<file path="config.mk">
export PLATFORM = ihp-sg13g2
export DESIGN_NAME = pingpong_wr_ctrl
export DESIGN_NICKNAME = d
export VERILOG_FILES = /design/src/rtl/pingpong_wr_ctrl.sv
export SDC_FILE = /design/constraint.sdc
export NUM_CORES = 1
export LEC_CHECK = 0
export BUFFER_PORTS_ARGS = -buffer_cell sg13g2_buf_2
export CAP_MARGIN = 5
export CORE_ASPECT_RATIO = 1.2
export CORE_MARGIN = 22
export CORE_UTILIZATION = 45
export CTS_CLUSTER_DIAMETER = 200
export DETAILED_ROUTE_END_ITERATION = 8
export PLACE_DENSITY = 0.74
export SLEW_MARGIN = 0
export SYNTH_ARGS = -nofsm -noshare
export SYNTH_HDL_FRONTEND = slang
export SYNTH_SLANG_ARGS = --single-unit
</file>
<file path="constraint.sdc">
create_clock -name clk -period 1.6 [get_ports clk]
set_clock_uncertainty 0.2 [all_clocks]
set_input_delay 0.16 -clock clk [delete_from_list [all_inputs] [get_ports clk]]
set_output_delay 0.16 -clock clk [all_outputs]
set_load 0.1 [all_outputs]
</file>
<file path="src/rtl/pingpong_wr_ctrl.sv">
// pingpong_wr_ctrl: two-source word arbiter and write sequencer for a ping-pong frame buffer
// Define PPCTRL_STALL_CNT_EN to count cycles spent blocked on the reader in stall_cycles.
module pingpong_wr_ctrl #(
    parameter int WORDS_PER_FRAME = 128
) (
    input  logic        clk,
    input  logic        rst,
    input  logic [31:0] src0_data,
    input  logic        src0_valid,
    output logic        src0_ready,
    input  logic [31:0] src1_data,
    input  logic        src1_valid,
    output logic        src1_ready,
    input  logic        rd_done,
    output logic [31:0] buf_wr_data,
    output logic [6:0]  buf_wr_addr,
    output logic        buf_wr_en,
    output logic        buf_switch,
    output logic        frame_ready,
    output logic        wait_rd,
    output logic [15:0] stall_cycles
);
    typedef enum logic [1:0] {FILL, DRAIN, WAIT_RD} state_t;
    state_t r_state, w_next;
    logic [6:0] r_wcnt;
    logic r_last_served, r_reader_free;
    logic w_fill, w_gnt0, w_gnt1, w_acc0, w_acc1, w_acc, w_last, w_switch;
    assign w_fill = r_state == FILL;
    assign w_gnt0 = src0_valid & (~src1_valid | r_last_served);
    assign w_gnt1 = src1_valid & (~src0_valid | ~r_last_served);
    assign src0_ready = w_fill & w_gnt0;
    assign src1_ready = w_fill & w_gnt1;
    assign w_acc0 = src0_valid & src0_ready;
    assign w_acc1 = src1_valid & src1_ready;
    assign w_acc = w_acc0 | w_acc1;
    assign w_last = w_acc & (r_wcnt == 7'(WORDS_PER_FRAME - 1));
    always_ff @(posedge clk) begin
        if (rst) r_state <= FILL;
        else     r_state <= w_next;
    end
    always_comb begin
        w_next = w_fill ? (w_last ? DRAIN : FILL)
               : w_switch ? FILL
               : (r_state == DRAIN || r_state == WAIT_RD) ? WAIT_RD
               : FILL;
    end
    always_comb begin
        w_switch = (r_state == DRAIN && (r_reader_free || rd_done)) || (r_state == WAIT_RD && rd_done);
        wait_rd  = r_state == WAIT_RD;
    end
    assign buf_switch  = w_switch;
    assign frame_ready = w_switch;
    always_ff @(posedge clk) begin
        if (rst) begin
            r_wcnt        <= '0;
            r_last_served <= 1'b1;
            r_reader_free <= 1'b1;
            buf_wr_en     <= 1'b0;
            buf_wr_addr   <= '0;
            buf_wr_data   <= '0;
        end else begin
            buf_wr_en     <= w_acc;
            // a swap consumes any coincident rd_done
            r_reader_free <= w_switch ? 1'b0 : (rd_done ? 1'b1 : r_reader_free);
            if (w_acc) begin
                buf_wr_data   <= w_acc1 ? src1_data : src0_data;
                buf_wr_addr   <= r_wcnt;
                r_wcnt        <= w_last ? 7'd0 : r_wcnt + 7'd1;
                r_last_served <= w_acc1;
            end
        end
    end
`ifdef PPCTRL_STALL_CNT_EN
    logic [15:0] r_stall;
    always_ff @(posedge clk) begin
        if (rst) r_stall <= '0;
        else if (wait_rd && r_stall != 16'hFFFF) r_stall <= r_stall + 16'd1;
    end
    assign stall_cycles = r_stall;
`else
    assign stall_cycles = '0;
`endif
endmodule

</file>
; ---- Word level (Yosys, flattened, before mapping)
; Cells that the tools add are included.
[totals]
regBits = 51
word_cells = 39
out_inout_bits = 61
[classes]
bitwise = 13
n_reduce_logical = 7
n_eq_ne = 3
muxes = 8
add_sub_neg = 1
[ops]
columns = operator, n
row1 = 32-bit 2-to-1 mux, 1
row2 = "7-bit by 1-bit adder with 7-bit output, second input constant", 1
row3 = 1-bit bitwise AND, 7
row4 = "7-bit == test, second input constant", 1
row5 = 7-bit 2-to-1 mux, 1
row6 = 2-bit 2-to-1 mux, 3
row7 = 1-bit logical OR, 3
row8 = 1-bit 2-to-1 mux, 3
row9 = 1-bit NOT, 3
row10 = 1-bit OR, 3
row11 = "2-bit by 1-bit == test with 1-bit output, second input constant", 1
row12 = "2-bit == test, second input constant", 1
row13 = 1-bit logical AND, 2
row14 = 2-bit zero test, 1
row15 = 2-bit nonzero test, 1

; ---- Longest topological paths before layout
; Gate-level depths: netlist (run 1).
[depth]
depth_word = 9
mapped_depth = 6

; ---- Least setup slack after synthesis (run 1)
; No wires, ideal clock.
[synth_timing]
path_type = flip-flop to output port
start = register r_state[1]
end = output port frame_ready
arrival_time_ns = 1.926
path_buffers = 1
path_slack_ns = -0.686
path_stages_with_launch = 5
required_ns = 1.240
cell_sequence = dfrbpq_1 > nor2b_1 > a22oi_1 > inv_1 > buf_1
[synth_between]
elab_chain_cells = 3
[synth_rtl]
columns = element, line_no
row1 = "start, declared", 24  ; state_t r_state, w_next;
row2 = "start signal, assigned", 39  ; else r_state <= w_next;
row3 = 2-bit == test, n/a
row4 = via wait_rd, 20  ; output logic wait_rd,
row5 = 1-bit logical AND, 48  ; w_switch = (r_state == DRAIN && (r_reader_free || rd_done)) || (r_state == WAIT_RD && rd_done);
row6 = 1-bit logical OR, 48
row7 = "end, declared", 19  ; output logic frame_ready,
; The timed path passes the listed nets, and every way through them passes these cells.

; ---- Worst setup path in the final report (run 1)
[layout_timing]
start = input port rd_done
end = output port frame_ready
[layout_between]
elab_chain_cells = 3
[layout_rtl]
columns = element, line_no
row1 = "start, declared", 14  ; input logic rd_done,
row2 = 1-bit logical OR, 48
row3 = 1-bit logical AND, 48
row4 = 1-bit logical OR (*), 48
; Every way passes the cells marked *; elsewhere a longest branch is shown, timed or not.

==> results.toml, run 1 <==
[outcome]
status = "completed"

[clock_tree]
cts.path.max_buffers = 2
cts_buffers = 9
clkTransAtPathRegs_ns = 0.05
clk_latency_ns = 0.23
cts_tree = "done"
cts_root_buffer = "buf_4"
clock_sinks = 51
cts_max_level = 3

[grt]
busiest_layer = "Metal2"
gr-total-overflow = 0
antenna_found_initial = 0
grt_max_degree = 9
grt_util_all_layers_pct = 6.882
grt_pass1_vias = 2237
metal2_usage_pct = 18.93
grt_pass1_wl_um = 15940
grt_use_metal3_pct = 9.892
grtUsagemetal4_pct = 0

[pwr]
vdd_ir_drop_max_v = 0.004850
comb_power_share_pct = 21.4
pwr-share-clk_pct = 16.6
powerDensity_nw_per_um2 = 453.5
power_leakage_uw = 0.2684
netSwitchingPower_uw = 732.8
share_seq_of_total_power_pct = 62.1
p_sw_share_pct = 24.86
p_int_uw = 2214

[timing]
max_freq_ghz = 0.6754
rsz0062_at_grt = "false"
setup_tns_ns = 0
post-route-period-util_pct = 92.54
fin_crit_ns = 1.481
drv_fanout = 0
final-max-slew-violation-count = 0
slew-limit-headroom_pct = 90.72
finalHoldViolations = 0
setup_violations = 0
tightest_slew_ns = 0.2328
setup_slack_ns = 0.1193
whs_ns = 0.01363

[drt]
vias_per_cell = 4.714
ant_nets = 0
totalWireLength_um = 10710
drt_iter0_markers = 90
wl_per_cell_um = 24.35
vias = 2074
firstDrtPassIters = 3
drc_errors = 0

[critical_path]
critPathMostFrequentCell = "buf_2"
crit_arrival_ns = 1.12
start_kind = "input port"
path_buf_inv = 4
crit_slowest_cell = "dlygate4sd3_1"
required_ns = 1.24
crit_type = "in -> out"
critical-path-max-stage-delay_ns = 0.36
endpoint_kind = "output pin"
crit_family = "buffers and inverters"
cp_cell_sequence = "dlygate4sd3_1 > buf_2 > or2_1 > a22oi_1 > inv_4 > buf_2"
crit_path_max_fanout = 3

[synth]
seq_area_frac_synth_pct = 53.00
synthesis.area_um2 = 4714
synth_ff_type = "dfrbpq_1"
ys_seq_elements = 51
yosysWarnings = 1
synth_area_per_cell_um2 = 19.32
ys_types = 28
postSynthCellCount = 244

[floorplanning]
start_util_pct = 46.18
core_area_um2 = 10210
tapCellCount = 0
fp.dieW_um = 137.4
fp-row-count = 29
dieArea_um2 = 21450
ios = 130
die_y_um = 156.1

[final_layout]
layout-drive-gt1-share_pct = 30.23
diodes = 0
stdcell_area_um2 = 6499
finalNetCount = 506
layout_common_cells = "buf_2, dfrbpq_1, tiehi"
areaGrowthSynthToFinish_pct = 37.88
fin_util_pct = 63.67
mostFrequentLayoutCell = "buf_2"

[placed_design]
dpl-instance-area_um2 = 6136
gp_congestion = 0.5575
preCtsSetupSlack_ns = 0.1972
port_buffers = 113
hpwl_um = 8907

[hold_path]
hp-class = "in -> reg"

[run]
cap_violations = 0
-- per-stage QoR --
stage / total power (µW) / std cells
finish: 2947 / 440
global route: 3048 / 440
CTS: 2953 / 430
detailed placement: 2462 / 413
global placement: 2453 / 413
floorplan: 2321 / 309
-- layer usage --
layer,vias to the layer above,wire length (µm)
Metal1,1171,-
Metal2,897,6382
Metal3,6,4302
Metal4,0,27
Metal5,-,0
-- power by group through the flow --
| stage | Combinational, µW | Sequential, µW | Clock [µW] |
|---|---|---|---|
| 2_1_floorplan | 245 | 2080 | 0 |
| 3_3_place_gp | 604 | 1850 | 0 |
| 3_5_place_dp | 609 | 1850 | 0 |
| 4_1_cts | 615 | 1830 | 509 |
| 5_1_grt | 663 | 1830 | 553 |
| 6_report | 630 | 1830 | 488 |
-- registers in the layout, summed over array words and instances, names as in the netlist --
| name | flops |
|---|---|
| r_wcnt | 7 |
| buf_wr_en | 1 |
| buf_wr_addr | 7 |
| r_state | 2 |
| r_reader_free | 1 |
| r_last_served | 1 |
| buf_wr_data | 32 |
-- final timing paths --
kind	startpoint	end	slack, ns	cells past startpoint
min	src0_data[27]	buf_wr_data[27]	0.01	3
max	rd_done	frame_ready	0.12	6
max reg2reg	r_state[0]	buf_wr_data[15]	0.21	7
min reg2reg	buf_wr_addr[5]	buf_wr_addr[5]	0.10	2
-- tightest hold or removal path: cells and delay by family --
kind	cells	cell delay (ns)
buffers and inverters	1	0.05
AO/OA/AOI/OAI	1	0.09
multiplexers	1	0.08
-- layout make-up --
cell class	instances	area [µm²]
fillers	546	3709
clock inverters	5	27.22
flip-flops and latches	51	2498
multi-input cells	157	1900
clock buffers	9	130.6
repair buffers	147	1428
tie cells	67	486.3
inverters	4	29.03
-- synthesized netlist by cell type, types with 2 or more instances --
master	count	area share, %
nor2b_1	3	0.58
nand2_1	9	1.4
dfrbpq_1	51	53
and2_1	37	7.1
buf_1	21	3.2
inv_1	4	0.46
a21o_1	40	11
nor3_1	2	0.38
mux2_1	33	13
nand3_1	4	0.77
or2_1	3	0.58
a21oi_1	3	0.58
buf_2	5	0.96
nor2_1	8	1.2
xnor2_1	2	0.62
nor4_1	2	0.46
xor2_1	4	1.2
buf_8	3	1.5
-- cells by family after synthesis --
kind of cell | synth area share, %
xor gates and xnor gates | 1.848
AOI/OAI and AO/OA | 11.59
other | 0.3079
and+or+nand+nor | 14.09
DFF | 53.00
buffers and inverters | 6.467
muxes | 12.70
-- repair_timing --
item / CTS / global route
setup buffers: 0 / 1
hold buffers: 3 / 9
resized for setup: 0 / 1
endpoints found under the setup margin: 0 / 1
endpoints found under the hold margin: 3 / 8
No activity file was read; power rests on OpenSTA's default activity.
==> inputs of run 2 (changes only) <==
--- a/config.mk
+++ b/config.mk
@@ -12,6 +12,7 @@
 export CORE_UTILIZATION = 45
 export CTS_CLUSTER_DIAMETER = 200
 export DETAILED_ROUTE_END_ITERATION = 8
+export GPL_TIMING_DRIVEN = 0
 export PLACE_DENSITY = 0.74
 export SLEW_MARGIN = 0
 export SYNTH_ARGS = -nofsm -noshare
==> results.toml, run 2 (synthesis gave the netlist of run 1 again) <==
[critical_path]
path_buf_inv = 5
crit_arrival_ns = 1.46
critPathLaunch = "r_state[1]"
start_kind = "flip-flop"
required_ns = 1.52
crit_slowest_cell = "dfrbpq_2"
critical-path-max-stage-delay_ns = 0.21
crit_family = "buffers and inverters"
cp_cell_sequence = "nor2_2 > buf_8 > nand3_1 > buf_8 > buf_16 > buf_8 > buf_1 > mux2_1 > a21o_1"
critPathMostFrequentCell = "buf_8"
r2r_start = "r_state[1]"
endpoint_kind = "flip-flop"
crit_type = "reg -> reg"
crit_path_max_fanout = 8

[final_layout]
stdcell_area_um2 = 6797
layout-drive-gt1-share_pct = 31.83
fillCellCount = 525
mostFrequentLayoutCell = "buf_2"
reg.largest.list = "buf_wr_data: 32 flops, buf_wr_addr: 7 flops, r_wcnt: 7 flops"
diodes = 0
areaGrowthSynthToFinish_pct = 44.19
largest_register_ffs = 32
multi_input_area_um2 = 1900
finalNetCount = 531
stdcell_count = 465
register_area_um2 = 2502
layout_common_cells = "buf_2, tiehi, dfrbpq_1"
top_register = "buf_wr_data"

[clock_tree]
clkTransAtPathRegs_ns = 0.05
cts_buffers = 9
clk_latency_ns = 0.23
cts_tree = "done"
cts.path.max_buffers = 2
clock_sinks = 51
cts_max_level = 3
cts_root_buffer = "buf_4"

[timing]
rsz0062_at_grt = "false"
post-route-period-util_pct = 95.99
fin_crit_ns = 1.536
slew-limit-headroom_pct = 90.38
max_freq_ghz = 0.6511
setup_slack_ns = 0.06414
tightest_slew_ns = 0.2412
drv_fanout = 0
finalHoldViolations = 0
setup_violations = 0
setup_tns_ns = 0
final-max-slew-violation-count = 0
whs_ns = 0.009477

[placed_design]
dp_cells = 435
preCtsSetupSlack_ns = -0.02199
dpl-instance-area_um2 = 6321
port_buffers = 113
hpwl_um = 8967
gp_congestion = 0.5595

[drt]
vias = 2110
wl_metal2_um = 6347
route.metal4.wl_um = 28
drt_iter0_markers = 76
drc_errors = 0
totalWireLength_um = 10940
vias_per_cell = 4.538
wl_per_cell_um = 23.52
firstDrtPassIters = 4
ant_nets = 0
dr_wl_metal3_um = 4561

[pwr]
p_sw_share_pct = 25.12
netSwitchingPower_uw = 750.6
share_seq_of_total_power_pct = 61.1
pwr-share-clk_pct = 16.8
powerDensity_nw_per_um2 = 439.6
p_int_uw = 2237
comb_power_share_pct = 22.1
power_leakage_uw = 0.2558
vdd_ir_drop_max_v = 0.004763

[grt]
grt_max_degree = 9
grt_pass1_wl_um = 16210
grt_pass1_vias = 2323
gr-total-overflow = 0
grt_util_all_layers_pct = 7.014
antenna_found_initial = 0

[hold_path]
hold_start = "src0_data[1]"
hp-class = "in -> reg"

[floorplanning]
die_y_um = 156.1
ios = 130
core_area_um2 = 10210
dieArea_um2 = 21450
fp-row-count = 29
tapCellCount = 0
fp.dieW_um = 137.4
start_util_pct = 46.18

[run]
cap_violations = 0

[outcome]
status = "completed"
[run 2: worst paths after layout]
kind,endpoint,slack (ns),cells after the start
hold / removal,buf_wr_data[1],0.009,3
setup reg to reg,buf_wr_data[25],0.06,9
setup / recovery,buf_wr_data[25],0.06,9
hold reg to reg,buf_wr_addr[5],0.10,2
[run 2: area by class of cell]
| type | instances | area share (%) |
|---|---|---|
| sequential | 51 | 36.81 |
| multi-input combinational | 157 | 27.95 |
| timing repair buffer | 142 | 20.93 |
| tie | 67 | 7.154 |
| buffer | 30 | 4.405 |
| clock buffer | 9 | 1.922 |
| inverter | 4 | 0.4271 |
| clock inverter | 5 | 0.4004 |
[run 2: metal layers]
metal   GRT usage [%]  part of all wire [%]  vias to the layer above
Metal5              0                     0                        -
Metal4              0                  0.26                        0
Metal3          10.36                    42                        4
Metal2          18.91                    58                      892
Metal1              -                     -                     1214
[run 2: timing repair]
item                                    in CTS  in global routing
pin swaps                                    1                  1
gates cloned                                 0                  0
endpoints found under the hold margin        7                  4
endpoints found under the setup margin      27                 23
gates resized for setup                     10                  7
hold buffers                                 4                  7
setup buffers                                3                  2
[run 2: power groups by stage]
stage	logic (µW)	clock network (µW)	registers, µW
after floorplan	245	0	2080
after global placement	614	0	1850
after detailed placement	627	0	1850
after CTS	650	516	1830
after global routing	699	559	1830
final	660	501	1830
[run 2: tightest hold or removal path, cell delays in order]
cell and delay (ns):
buf_2 0.05, mux2_1 0.08, a21o_1 0.09
[run 2: stage by stage]
| stage | util [%] | total power [µW] |
|---|---|---|
| 4_1_cts | 65.20 | 2993 |
| 2_1_floorplan | - | 2321 |
| 3_5_place_dp | 61.93 | 2477 |
| 6_report | 66.58 | 2988 |
| 5_1_grt | 66.58 | 3087 |
| 3_3_place_gp | 61.00 | 2462 |
==> inputs of run 3 (changes only) <==
--- a/config.mk
+++ b/config.mk
@@ -8,7 +8,6 @@
 export BUFFER_PORTS_ARGS = -buffer_cell sg13g2_buf_2
 export CAP_MARGIN = 5
 export CORE_ASPECT_RATIO = 1.2
-export CORE_MARGIN = 22
 export CORE_UTILIZATION = 45
 export CTS_CLUSTER_DIAMETER = 200
 export DETAILED_ROUTE_END_ITERATION = 8
==> constraint.sdc (replaced) <==
create_clock -name clk -period 1.6 [get_ports clk]
set_clock_uncertainty 0.2 [all_clocks]
set_input_delay 0.24 -clock clk [delete_from_list [all_inputs] [get_ports clk]]
set_output_delay 0.24 -clock clk [all_outputs]
set_load 0.1 [all_outputs]
==> results.toml, run 3 (synthesis gave the netlist of run 1 again) <==
[outcome]
status = "completed"

[floorplanning]
start_util_pct = 46.18
dieArea_um2 = 18890
die_y_um = 147.1
core_area_um2 = 10210
ios = 130
fp.dieW_um = 128.4
tapCellCount = 0
fp-row-count = 29

[drt]
route.metal4.wl_um = 130
wl_metal2_um = 6404
vias_per_cell = 4.610
drt_iter0_markers = 86
wl_per_cell_um = 22.40
vias = 2153
drc_errors = 0
firstDrtPassIters = 4
ant_nets = 0
totalWireLength_um = 10460
dr_wl_metal3_um = 3929

[grt]
grt_util_all_layers_pct = 7.501
grt_max_degree = 9
grt_pass1_vias = 2287
grt_pass1_wl_um = 15520
antenna_found_initial = 0
gr-total-overflow = 0

[pwr]
power_leakage_uw = 0.2495
comb_power_share_pct = 21.8
netSwitchingPower_uw = 747.2
pwr-share-clk_pct = 16.8
p_sw_share_pct = 25.12
share_seq_of_total_power_pct = 61.4
vdd_ir_drop_max_v = 0.003929
powerDensity_nw_per_um2 = 438.0
p_int_uw = 2227

[timing]
max_freq_ghz = 0.6587
slew-limit-headroom_pct = 88.61
finalHoldViolations = 0
tightest_slew_ns = 0.2856
setup_tns_ns = 0
final-max-slew-violation-count = 0
drv_fanout = 0
whs_ns = 0.06418
fin_crit_ns = 1.518
post-route-period-util_pct = 94.88
setup_violations = 0

[final_layout]
reg.largest.list = "buf_wr_data: 32 flops, buf_wr_addr: 7 flops, r_wcnt: 7 flops"
stdcell_area_um2 = 6791
stdcell_count = 467
mostFrequentLayoutCell = "buf_2"
fin_util_pct = 66.53
top_register = "buf_wr_data"
fillCellCount = 546
largest_register_ffs = 32
diodes = 0
register_area_um2 = 2502
multi_input_area_um2 = 1911
areaGrowthSynthToFinish_pct = 44.07
layout-drive-gt1-share_pct = 31.91
finalNetCount = 533
layout_common_cells = "buf_2, tiehi, dfrbpq_1"

[clock_tree]
cts_max_level = 3
clkTransAtPathRegs_ns = 0.05
cts_tree = "done"
cts_root_buffer = "buf_4"
cts_buffers = 9
clk_latency_ns = 0.23
clock_sinks = 51
cts.path.max_buffers = 2

[critical_path]
required_ns = 1.52
crit_arrival_ns = 1.44
crit_type = "reg -> reg"
endpoint_kind = "flip-flop"
crit_path_max_fanout = 8
start_kind = "flip-flop"

[hold_path]
hp-class = "in -> reg"

[run]
cap_violations = 0

[placed_design]
port_buffers = 113
dp_cells = 435
dpl-instance-area_um2 = 6330
gp_congestion = 0.4998
hpwl_um = 8425
==> run 3: what timing repair did <==
action                                 4_1_cts  5_1_grt
gates cloned                                 0        0
gates resized for setup                     11       16
setup buffers                               16        7
endpoints found under the hold margin        1        0
hold buffers                                 1        0
setup endpoints to repair                   19       23
pin swaps                                    2        4
==> run 3: through the flow <==
stage          total power, µW  setup slack [ns]
2_1_floorplan             2321          0.007378
3_3_place_gp              2460            0.1911
3_5_place_dp              2475           -0.1164
4_1_cts                   2981         0.0005622
5_1_grt                   3069          -0.01017
6_report                  2975           0.08190
==> run 3: path summary, 6_finish.rpt <==
check / slack [ns] / from / cells after the start / end
min reg2reg: 0.10 / buf_wr_addr[5] / 2 / buf_wr_addr[5]
max: 0.08 / r_state[0] / 9 / buf_wr_data[24]
min: 0.06 / rst / 3 / r_wcnt[3]
max reg2reg: 0.08 / r_state[0] / 9 / buf_wr_data[24]
==> run 3: layout make-up <==
type / count / area share (%)
Buffer: 30 / 4.542
Tie cell: 67 / 7.160
Inverter: 4 / 0.4809
Sequential cell: 51 / 36.84
Clock inverter: 5 / 0.4007
Multi-Input combinational cell: 157 / 28.13
Timing Repair Buffer: 144 / 20.52
Clock buffer: 9 / 1.924
==> run 3: metal layers <==
| layer | vias up | share of wire, % | GRT usage (%) |
|---|---|---|---|
| Metal2 | 909 | 61 | 20.97 |
| Metal5 | - | 0 | 0 |
| Metal1 | 1222 | - | - |
| Metal4 | 0 | 1.2 | 0 |
| Metal3 | 22 | 38 | 10.16 |
==> run 3: worst max-delay path, stage by stage (launching register included) <==
cell	delay [ns]
dfrbpq_2	0.20
buf_1	0.07
buf_1	0.07
or2_1	0.15
nor3_2	0.14
buf_2	0.12
buf_4	0.11
buf_2	0.10
buf_4	0.12
a21o_1	0.11
==> run 3: power by group through the flow <==
stage,clock network [µW],logic [µW],registers (µW)
floorplan,0,245,2080
global route,558,679,1830
CTS,518,636,1830
global placement,0,611,1850
finish,499,648,1830
detailed placement,0,624,1850
